$ cat config.mk
export PLATFORM = asap7
export DESIGN_NAME = imem_loader
export DESIGN_NICKNAME = d
export VERILOG_FILES = /design/src/rtl/imem_loader.sv
export SDC_FILE = /design/constraint.sdc
export NUM_CORES = 1
export LEC_CHECK = 0
export BUFFER_PORTS_ARGS = -buffer_cell BUFx2_ASAP7_75t_R
export CORE_MARGIN = 1
export CORE_UTILIZATION = 25
export CORNER = TC
export CTS_CLUSTER_SIZE = 14
export DETAILED_ROUTE_END_ITERATION = 10
export MAX_ROUTING_LAYER = M5
export PLACE_DENSITY = 0.54
export SLEW_MARGIN = 30
export SYNTH_ARGS = -nofsm -noshare
export SYNTH_HDL_FRONTEND = slang
export SYNTH_SLANG_ARGS = --single-unit
$ cat constraint.sdc
# times in ps, capacitances in fF
create_clock -name clk -period 806 [get_ports clk]
set_input_delay 201.5 -clock clk [delete_from_list [all_inputs] [get_ports clk]]
set_output_delay 201.5 -clock clk [all_outputs]
set_load 5 [all_outputs]
$ cat src/rtl/imem_loader.sv
// Boot loader: length-prefixed little-endian byte stream -> one-word-per-cycle IMEM writes.
// Define IMEM_LOADER_CHECKSUM_EN to require a trailing XOR checksum byte.
module imem_loader #(
  parameter int DEPTH_WORDS = 1024
) (
  input  logic        clk,
  input  logic        reset,
  input  logic        start,
  input  logic        byte_valid,
  input  logic [7:0]  byte_data,
  output logic        byte_ready,
  output logic        we,
  output logic [31:0] wa,
  output logic [31:0] wd,
  output logic        busy,
  output logic        cpu_hold,
  output logic        done,
  output logic        err
);

  typedef enum logic [2:0] {
    IDLE,
    LEN0,
    LEN1,
    DATA,
    WRITE,
    CHK,
    FINISH
  } state_t;

  localparam logic [16:0] MAX_LEN = 17'(DEPTH_WORDS);

  state_t      state_reg;
  logic [15:0] len_reg;
  logic [15:0] idx_reg;
  logic [1:0]  byte_cnt_reg;
  logic [31:0] word_reg;
  logic [31:0] word_next;
  logic [15:0] len_next;
  logic        take;
`ifdef IMEM_LOADER_CHECKSUM_EN
  logic [7:0]  csum_reg;
`endif

  assign take     = byte_valid && byte_ready;
  assign len_next = {byte_data, len_reg[7:0]};
  assign cpu_hold = busy;

  // Incoming byte lands in the lane selected by its position within the word.
  genvar gi;
  generate
    for (gi = 0; gi < 4; gi++) begin : g_lane
      assign word_next[8*gi +: 8] = (byte_cnt_reg == 2'(gi)) ? byte_data : word_reg[8*gi +: 8];
    end
  endgenerate

  always_ff @(posedge clk or posedge reset) begin
    if (reset) begin
      state_reg    <= IDLE;
      len_reg      <= '0;
      idx_reg      <= '0;
      byte_cnt_reg <= '0;
      word_reg     <= '0;
`ifdef IMEM_LOADER_CHECKSUM_EN
      csum_reg     <= '0;
`endif
      byte_ready   <= 1'b0;
      we           <= 1'b0;
      wa           <= '0;
      wd           <= '0;
      busy         <= 1'b0;
      done         <= 1'b0;
      err          <= 1'b0;
    end else begin
      we   <= 1'b0;
      done <= 1'b0;
      case (state_reg)
        IDLE: begin
          if (start) begin
            err          <= 1'b0;
            idx_reg      <= '0;
            byte_cnt_reg <= '0;
`ifdef IMEM_LOADER_CHECKSUM_EN
            csum_reg     <= '0;
`endif
            busy         <= 1'b1;
            byte_ready   <= 1'b1;
            state_reg    <= LEN0;
          end
        end
        LEN0: begin
          if (take) begin
            len_reg[7:0] <= byte_data;
            state_reg    <= LEN1;
          end
        end
        LEN1: begin
          if (take) begin
            len_reg[15:8] <= byte_data;
            if (len_next == 16'd0) begin
`ifdef IMEM_LOADER_CHECKSUM_EN
              state_reg  <= CHK;
`else
              byte_ready <= 1'b0;
              done       <= 1'b1;
              state_reg  <= FINISH;
`endif
            end else if ({1'b0, len_next} > MAX_LEN) begin
              // Oversized image: refuse before touching memory.
              err        <= 1'b1;
              busy       <= 1'b0;
              byte_ready <= 1'b0;
              state_reg  <= IDLE;
            end else begin
              state_reg  <= DATA;
            end
          end
        end
        DATA: begin
          if (take) begin
            word_reg     <= word_next;
            byte_cnt_reg <= byte_cnt_reg + 2'd1;
`ifdef IMEM_LOADER_CHECKSUM_EN
            csum_reg     <= csum_reg ^ byte_data;
`endif
            if (byte_cnt_reg == 2'd3) begin
              // Write port is loaded here so wa/wd stay stable outside we pulses.
              wa         <= {14'd0, idx_reg, 2'b00};
              wd         <= word_next;
              we         <= 1'b1;
              byte_ready <= 1'b0;
              state_reg  <= WRITE;
            end
          end
        end
        WRITE: begin
          idx_reg <= idx_reg + 16'd1;
          if (idx_reg + 16'd1 == len_reg) begin
`ifdef IMEM_LOADER_CHECKSUM_EN
            byte_ready <= 1'b1;
            state_reg  <= CHK;
`else
            done       <= 1'b1;
            state_reg  <= FINISH;
`endif
          end else begin
            byte_ready <= 1'b1;
            state_reg  <= DATA;
          end
        end
`ifdef IMEM_LOADER_CHECKSUM_EN
        CHK: begin
          if (take) begin
            byte_ready <= 1'b0;
            if (byte_data == csum_reg) begin
              done      <= 1'b1;
              state_reg <= FINISH;
            end else begin
              err       <= 1'b1;
              busy      <= 1'b0;
              state_reg <= IDLE;
            end
          end
        end
`endif
        FINISH: begin
          busy      <= 1'b0;
          state_reg <= IDLE;
        end
        default: begin
          byte_ready <= 1'b0;
          busy       <= 1'b0;
          state_reg  <= IDLE;
        end
      endcase
    end
  end

endmodule
**Yosys cells after proc, flatten, opt, wreduce, memory -nomap -nowiden**

Cells that the tools add are included.

- Register bits after elaboration: 122
- Bits of input ports: 12
- Output and inout bits: 70
- Word-level logic and storage cells: 96

- $add $sub $neg: 2
- Magnitude comparators: 1
- Eq/ne operators: 18
- Multiplexer cells: 41
- Bitwise operators: 2
- Reduce and logical (&&, ||, !) cells: 19

Operator list:

| kind | number |
|---|---|
| 8-bit 2-to-1 mux | 4 |
| 16-bit one-hot mux with 2 select lines | 1 |
| 3-bit 2-to-1 mux | 7 |
| 1-bit 2-to-1 mux | 19 |
| 16-bit by 1-bit adder with 16-bit output (second input constant) | 1 |
| 16-bit equality test | 1 |
| 16-bit by 11-bit greater-than comparator with 1-bit output (second input constant) | 1 |
| 16-bit zero test | 1 |
| 16-bit 2-to-1 mux | 1 |
| 2-bit inequality test (second input constant) | 8 |
| 3-bit one-hot mux with 5 select lines | 1 |
| 5-bit AND reduction | 3 |
| 2-bit AND reduction | 4 |
| 7-bit AND reduction | 1 |
| 3-bit by 2-bit equality test with 1-bit output (second input constant) | 2 |
| 3-bit equality test (second input constant) | 2 |
| 2-bit 2-to-1 mux | 3 |
| 3-bit AND reduction | 2 |
| 2-bit nonzero test | 3 |
| 1-bit one-hot mux with 5 select lines | 1 |
| 2-bit equality test (second input constant) | 2 |
| 1-bit one-hot mux with 2 select lines | 2 |
| 2-bit one-hot mux with 2 select lines | 1 |
| 3-bit by 1-bit equality test with 1-bit output (second input constant) | 1 |
| other kinds (10) | 11 |

**Depth between registers and ports, before layout**

Gate-level depths: netlist (run 1).

- Depth after elaboration: 5
- Gate-level depth with buffers: 9
- Gate-level depth less buffers: 7

**Worst setup path before layout (run 1)**

OpenSTA, ideal clock, no wires.

- Path type: in2reg
- From: in byte_valid
- To: reg wa[8]
- Data arrival time: 419.3 ps
- Required time: 787.0 ps
- Path slack: 367.7 ps
- Stages: 7
- Cells stage by stage: INVx1 > OR3x1 > OR3x1 > BUFx2 > INVx1 > BUFx2 > OA21x2

- Word-level cells in the longest chain between the ends: 2

RTL lines:

| element | RTL line | RTL |
|---|---|---|
| from (decl) | 9 | `input logic byte_valid,` |
| 1-bit logical AND | 45 | `assign take = byte_valid && byte_ready;` |
| 3-bit AND reduction (no line) | -- |  |
| to (signal assigned) | 128 | `wa <= {14'd0, idx_reg, 2'b00};` |
| to (decl) | 13 | `output logic [31:0] wa,` |

Every way passes these cells.
A chain may end at the register's enable or synchronous reset.

**Worst setup path in the final report (run 1)**

- From: reg idx_reg[0]
- To: reg state_reg[2]

- Word-level cells in the longest chain between the ends: 4

RTL lines:

| element | RTL line | RTL |
|---|---|---|
| from (decl) | 35 | `logic [15:0] idx_reg;` |
| from (signal assigned) | 137 | `idx_reg <= idx_reg + 16'd1;` |
| 16-bit by 1-bit adder with 16-bit output | 138 | `if (idx_reg + 16'd1 == len_reg) begin` |
| 16-bit equality test | 138 |  |
| 3-bit 2-to-1 mux | 138 |  |
| 3-bit one-hot mux with 5 select lines | 77 | `case (state_reg)` |
| to (signal assigned) | 88 | `state_reg <= LEN0;` |
| to (signal assigned) | 144 | `state_reg <= FINISH;` |
| to (signal assigned) | 148 | `state_reg <= DATA;` |
| to (decl) | 33 | `state_t state_reg;` |

Every way passes these cells.

==> results of run 1 <==
worst max-delay path, stage by stage (launching register included):
cell,delay (ps)
DFFASRHQNx1,86
OR4x1,77
OR3x1,62
OR3x1,42
XNOR2x2,32
AND5x1,49
AND3x1,29
OA21x2,22
cells by family (layout without fill, tap and decap cells):
kind of cell	count (synthesis)	after routing	share of synthesized area
AOI/OAI and AO/OA	152	152	0.185
DFF	114	114	0.503
buffers and inverters	141	189	0.0928
xor gates and xnor gates	22	22	0.0412
other	2	130	0.00102
and+or+nand+nor	170	170	0.178
per-layer routing:
metal  up-vias  global-route usage
M1        2123                   -
M2        3140               0.127
M3         227              0.0908
M4          64              0.0152
M5           0              0.0149
M6           0                   -
M7           -                   -
per-stage QoR:
stage                     utilization  std cells  setup WS [ps]  hold slack [ps]
final                           0.302        913            384             57.9
after global routing            0.302        913            370             60.6
after CTS                       0.300        911            383             58.6
after detailed placement        0.286        880            340             58.5
after global placement          0.284        878            281             58.2
after floorplan                     -        729            300             56.0
worst paths after layout:
kind                            slack [ps]           end  cells after the start       start
worst max-delay path                   384  state_reg[2]                      7  idx_reg[0]
max in group asynchronous              562  state_reg[0]                      3       reset
worst min-delay path                    58        wd[26]                      1      wd[26]
min in group asynchronous              128        wd[14]                      2       reset
worst min register to register          58        wd[26]                      1      wd[26]
worst max register to register         384  state_reg[2]                      7  idx_reg[0]
report_power, final:
part / internal, mW / switching, mW / total (mW)
clock network: 0.115 / 0.0673 / 0.182
registers: 0.269 / 0.0611 / 0.330
logic: 0.161 / 0.186 / 0.348
total: 0.545 / 0.315 / 0.859
placed cells by master, fill, tap and decap left out, types with 18 or more instances in the layout:
| cell type | n |
|---|---|
| BUFx2 | 72 |
| XNOR2x2 | 18 |
| OR3x1 | 20 |
| DFFASRHQNx1 | 114 |
| OA21x2 | 65 |
| TIEHIx1 | 114 |
| INVx1 | 84 |
| NOR2x1 | 40 |
| NAND2x1 | 70 |
| AO21x1 | 42 |
| BUFx10 | 18 |
layout make-up:
cell class	count	area [um2]	share of cell area
Tie cell	130	5.69	0.0555
Tap cell	136	3.97	0.0387
Multi-Input combinational cell	344	34.7	0.339
Clock buffer	28	4.64	0.0453
Timing Repair Buffer	72	6.17	0.0602
Inverter	86	3.81	0.0372
Sequential cell	114	43.2	0.422
Clock inverter	3	0.233	0.00228
==> run summary, run 1 <==
Status = finished clean
Post-synthesis sequential area ratio = 0.503
Clock Tree Root = BUFx4
Max Slew Vio Count = 0
Largest net degree at the start of global routing = 67
Mapped Area = 86.0 um2
Clock transition at path regs = 14 ps
Top-count cell post-synth = DFFASRHQNx1
Vias per Instance = 6.08
# H-tree levels = 4
Max cap viols = 0
Ys async rst share = 1.00
P_leak = 68.5 nW
Clock Path Buffers = 2
M3 wire length = 786 um
Aggregate global routing overflow = 0
Routed wire per std cell = 1.87 um
Post-route ant nets = 0
Max layer used = M5
Drt initial violations = 162
Die X = 20.5 um
Worst Path Required = 869 ps
Initial core utilization = 0.254
Post-synth top flop = DFFASRHQNx1
Port Buf Inserts = 65
DR pass1 iterations = 3
Max reg flops = 32
DIE AREA = 422 um2
Critical Path Start Type = flop
Classification of the worst setup path = reg -> reg
Pwr/cell area = 8390 mW/mm2
#FFs+latches synth = 114
Setup violators final = 0
Post-synth top area cell = DFFASRHQNx1
CTS resizes = 0
Dpl hpwl = 1.20 mm
Post-route cell area = 102 um2
Fin crit share = 0.523
Routability congestion estimate = 0.586
Final Skew = 5.07 ps
Synth warn = 1
Worst vdd ir = 1.47 mV
FMAX = 2.37 GHz
Final Critical Period = 422 ps
FILL cells = 1611
RSZ-0062 raised after global routing = false
Synth cell types = 34
Vias = 5554
Cts bufs inserted = 17
CP endpoint kind = flop
P&R area growth vs syn = 19.1%
FP Rows = 68
WL M2 = 774 um
Antenna cells = 0
Final hold vios = 0
Power, Total = 859 uW
Synth top area share = 0.503
Worst min path class = reg -> reg
# clock sinks = 114
Commonest cells in the netlist = DFFASRHQNx1, INVx1, NAND2x1, OA21x2, BUFx2
M4 wire length = 96 um
First-pass GRT wire length = 2.72 mm
Synth top area cells = DFFASRHQNx1, OA21x2, NAND2x1
Placed cell area = 96.9 um2
Syn Area/Cell = 0.143 um2
Hold-fix buffers, CTS = 0
Number of global-route vias before repair = 5081
Final TNS setup = 0 ps
Crit path max fanout = 12
Die height = 20.5 um
Worst skew pair latency = 82 ps
Core Area = 339 um2
Critical Path AT = 485 ps
Nets = 777
Worst slew pin tran = 165 ps
Share of cells above drive strength 1 = 0.268
GRT Util Overall = 0.0656
Setup Fix Bufs, Post-CTS = 0
CTS tree = built
Relative slew slack = 0.485
# IOs = 82
Cell count after synthesis = 601
Post-route DRC = 0
Detailed Route WL = 1.71 mm
Power figures use the tool's default switching activity.
==> run 2: changes to the inputs <==
- clock period: 806 -> 440 ps (I/O delays scaled with it)
==> run summary, run 2 (synthesis gave the netlist of run 1 again) <==
Status = finished clean
Classification of the worst setup path = reg -> reg
Antenna cells = 0
Max cap viols = 0
CP endpoint kind = flop
Pwr/cell area = 15600 mW/mm2
Inst Count DP = 892
RR Endpoint = state_reg[2]
Commonest non-fill, non-tap cells in the layout = DFFASRHQNx1, TIEHIx1, INVx1
Util after Layout = 0.304
Register-to-register setup slack = 23 ps
WHS = 53.0 ps
DIE AREA = 422 um2
Critical Path Start Type = flop
# H-tree levels = 4
Dpl hpwl = 1.23 mm
Worst vdd ir = 2.95 mV
Critical Path AT = 480 ps
Final TNS setup = 0 ps
Slowest cell delay on critical path = 77 ps
Die X = 20.5 um
Share of cells above drive strength 1 = 0.277
CTS resizes = 0
Aggregate global routing overflow = 0
Detailed Route WL = 1.73 mm
FMAX = 2.40 GHz
GRT Util Overall = 0.0658
Clock Path Buffers = 2
Finished Layout Cells = 923
Die height = 20.5 um
Final Critical Period = 417 ps
Port Buf Inserts = 65
Routability congestion estimate = 0.605
Post-Place Worst Slack = 35.2 ps
Max reg flops = 32
Post-route cell area = 103 um2
Post-route ant nets = 0
Final Skew = 7.51 ps
Crit-path cells = OR4x1 -> OR3x1 -> OR3x1 -> XNOR2x2 -> AND5x1 -> AND3x1 -> OA21x2
Vias per Instance = 6.11
Largest net degree at the start of global routing = 52
Setup Fix Bufs, Post-CTS = 0
RSZ-0062 raised after global routing = false
FILL cells = 1621
Worst Path Required = 503 ps
FP Rows = 68
DR pass1 iterations = 3
Worst min path class = in -> async
Drt initial violations = 127
Worst r2r src = idx_reg[2]
Number of global-route vias before repair = 5065
Clock Tree Root = BUFx4
Crit path max fanout = 12
Core Area = 339 um2
Worst skew pair latency = 86 ps
Routed wire per std cell = 1.87 um
# clock sinks = 114
Most used cell, CP = OR3x1
CP delay by family, top = simple AND/OR/NAND/NOR gates
Vias = 5644
# IOs = 82
R2r worst-path depth = 7
Final worst slack = 22.8 ps
First-pass GRT wire length = 2.72 mm
Worst slew pin tran = 182 ps
CTS tree = built
Post-route DRC = 0
Worst Path Buf+Inv = 0
Power, Total = 1.61 mW
Hold-fix buffers, CTS = 0
Initial core utilization = 0.254
Fin crit share = 0.948
P_leak = 69.8 nW
Final hold vios = 0
P&R area growth vs syn = 20.0%
Cts bufs inserted = 17
Nets = 787
Placed cell area = 97.8 um2
Slowest CP cell = OR4x1
Relative slew slack = 0.431
Max Slew Vio Count = 0
Setup violators final = 0
Clock transition at path regs = 15 ps
==> run 2: worst max-delay path by stage <==
| stage | start | endpoint | slack (ps) | cells after the start |
|---|---|---|---|---|
| 2_1_floorplan | reset | busy | 25 | 1 |
| 4_1_cts | idx_reg[2] | state_reg[2] | 29 | 7 |
| 3_3_place_gp | idx_reg[2] | state_reg[2] | 40 | 7 |
| 3_5_place_dp | idx_reg[2] | state_reg[2] | 35 | 7 |
| 5_1_grt | idx_reg[2] | state_reg[2] | 14 | 7 |
| 6_report | idx_reg[2] | state_reg[2] | 23 | 7 |
==> run 2: metal layers <==
layer  wire (um)  global-route usage
M3           820              0.0937
M4           116              0.0186
M5            44              0.0138
M2           744               0.123
M7             0                   -
M6             0                   -
==> run 2: power by group <==
group | switching [mW] | total (mW) | internal [mW]
Clock | 0.130 | 0.362 | 0.232
Sequential | 0.101 | 0.593 | 0.492
Combinational | 0.352 | 0.651 | 0.300
Total | 0.583 | 1.61 | 1.02
==> run 2: area by class of cell <==
cell class | count | area [um2] | area share
tap | 136 | 3.97 | 0.0384
inverter | 86 | 3.81 | 0.0369
timing repair buffer | 82 | 6.46 | 0.0626
clock inverter | 6 | 0.467 | 0.00452
tie | 130 | 5.69 | 0.0551
clock buffer | 25 | 4.88 | 0.0473
sequential | 114 | 43.2 | 0.419
multi-input combinational | 344 | 34.7 | 0.336
==> run 3: changes to the inputs <==
- CTS_CLUSTER_DIAMETER: not set -> 20
- clock period: 440 -> 480 ps (I/O delays scaled with it)
==> run summary, run 3 (synthesis gave the netlist of run 1 again) <==
Register-to-register setup slack = 59 ps
Setup violators final = 0
CTS resizes = 0
Clock transition at path regs = 14 ps
P&R area growth vs syn = 19.8%
M3 wire length = 824 um
Worst slew pin tran = 157 ps
RSZ-0062 raised after global routing = false
Fin crit share = 0.876
# H-tree levels = 4
CP endpoint kind = flop
Cts bufs inserted = 17
GRT Util Overall = 0.0670
Core Area = 339 um2
Port Buf Inserts = 65
CTS tree = built
Number of global-route vias before repair = 5110
Cell Int Power = 937 uW
Status = finished clean
Initial core utilization = 0.254
Final Skew = 9.01 ps
DIE AREA = 422 um2
Max Slew Vio Count = 0
Critical Path Start Type = flop
Crit path max fanout = 12
FP Rows = 68
Classification of the worst setup path = reg -> reg
Commonest non-fill, non-tap cells in the layout = DFFASRHQNx1, TIEHIx1, INVx1
DR pass1 iterations = 3
Relative slew slack = 0.511
Max reg flops = 32
Worst min path class = reg -> reg
# IOs = 82
First-pass GRT wire length = 2.75 mm
Worst vdd ir = 2.80 mV
FMAX = 2.38 GHz
Util after Layout = 0.304
Post-route ant nets = 0
Sw Share = 0.362
Critical Path AT = 486 ps
Detailed Route WL = 1.75 mm
Final hold vios = 0
Routed wire per std cell = 1.91 um
Final TNS setup = 0 ps
Largest net degree at the start of global routing = 115
NetSw = 532 uW
Pwr/cell area = 14300 mW/mm2
Die X = 20.5 um
Combinational share of power = 0.406
M4 wire length = 110 um
Share of cells above drive strength 1 = 0.270
Clock Tree Root = BUFx4
Aggregate global routing overflow = 0
Routability congestion estimate = 0.573
Setup Fix Bufs, Post-CTS = 0
Worst Path Required = 546 ps
Final Critical Period = 421 ps
Dpl hpwl = 1.19 mm
# clock sinks = 114
Die height = 20.5 um
Drt initial violations = 91
Clock Path Buffers = 2
Antenna cells = 0
Max cap viols = 0
Post-route DRC = 0
Clock power frac = 0.222
WL M2 = 771 um
Vias per Instance = 6.19
Reg power frac = 0.371
Worst skew pair latency = 87 ps
P_leak = 69.3 nW
Vias = 5666
Nets = 780
Hold-fix buffers, CTS = 0
run 3: stage by stage:
| stage | cells | hold WS [ps] | area [um2] | worst slack (ps) | power (mW) |
|---|---|---|---|---|---|
| 4_1_cts | 913 | 58.5 | 102 | 63.4 | 1.48 |
| 3_3_place_gp | 883 | 58.1 | 97.0 | 71.6 | 1.15 |
| 3_5_place_dp | 883 | 58.6 | 97.0 | 68.7 | 1.15 |
| 6_report | 915 | 58.4 | 103 | 59.4 | 1.47 |
| 2_1_floorplan | 729 | 56.0 | 91.6 | 55.1 | 1.04 |
| 5_1_grt | 915 | 53.6 | 103 | 48.1 | 1.52 |
run 3: area by class of cell:
| type | instances | area [um2] |
|---|---|---|
| clock buffer | 28 | 5.04 |
| clock inverter | 2 | 0.160 |
| fill | 1595 | 236 |
| inverter | 86 | 3.81 |
| multi-input combinational | 344 | 34.7 |
| sequential | 114 | 43.2 |
| tap | 136 | 3.97 |
| tie | 130 | 5.69 |
| timing repair buffer | 75 | 6.43 |
run 3: metal layers:
layer	up-vias	track usage	share of wire
M7	-	-	0
M6	0	-	0
M5	0	0.0154	0.026
M4	69	0.0168	0.063
M3	251	0.0961	0.47
M2	3219	0.125	0.44
M1	2127	-	-
run 3: final timing paths:
path | startpoint | to | depth (start not counted)
max | idx_reg[1] | state_reg[2] | 7
min | wd[25] | wd[25] | 1
max reg2reg | idx_reg[1] | state_reg[2] | 7
min reg2reg | wd[25] | wd[25] | 1
max in group asynchronous | reset | wd[30] | 5
min in group asynchronous | reset | word_reg[14] | 3
run 3: power by group through the flow:
stage                     Clock [mW]  Combinational (mW)  Sequential [mW]
after floorplan                    0               0.505            0.533
after global placement             0               0.597            0.552
after detailed placement           0               0.598            0.552
after CTS                      0.331               0.601            0.547
after global routing           0.341               0.629            0.554
final                          0.326               0.597            0.546
run 3: worst max-delay path, stage by stage, from the launching register on:
cell	delay (ps)
DFFASRHQNx1	82
OR4x1	77
OR3x1	62
OR3x1	42
XNOR2x2	32
AND5x1	48
AND3x1	30
OA21x2	22
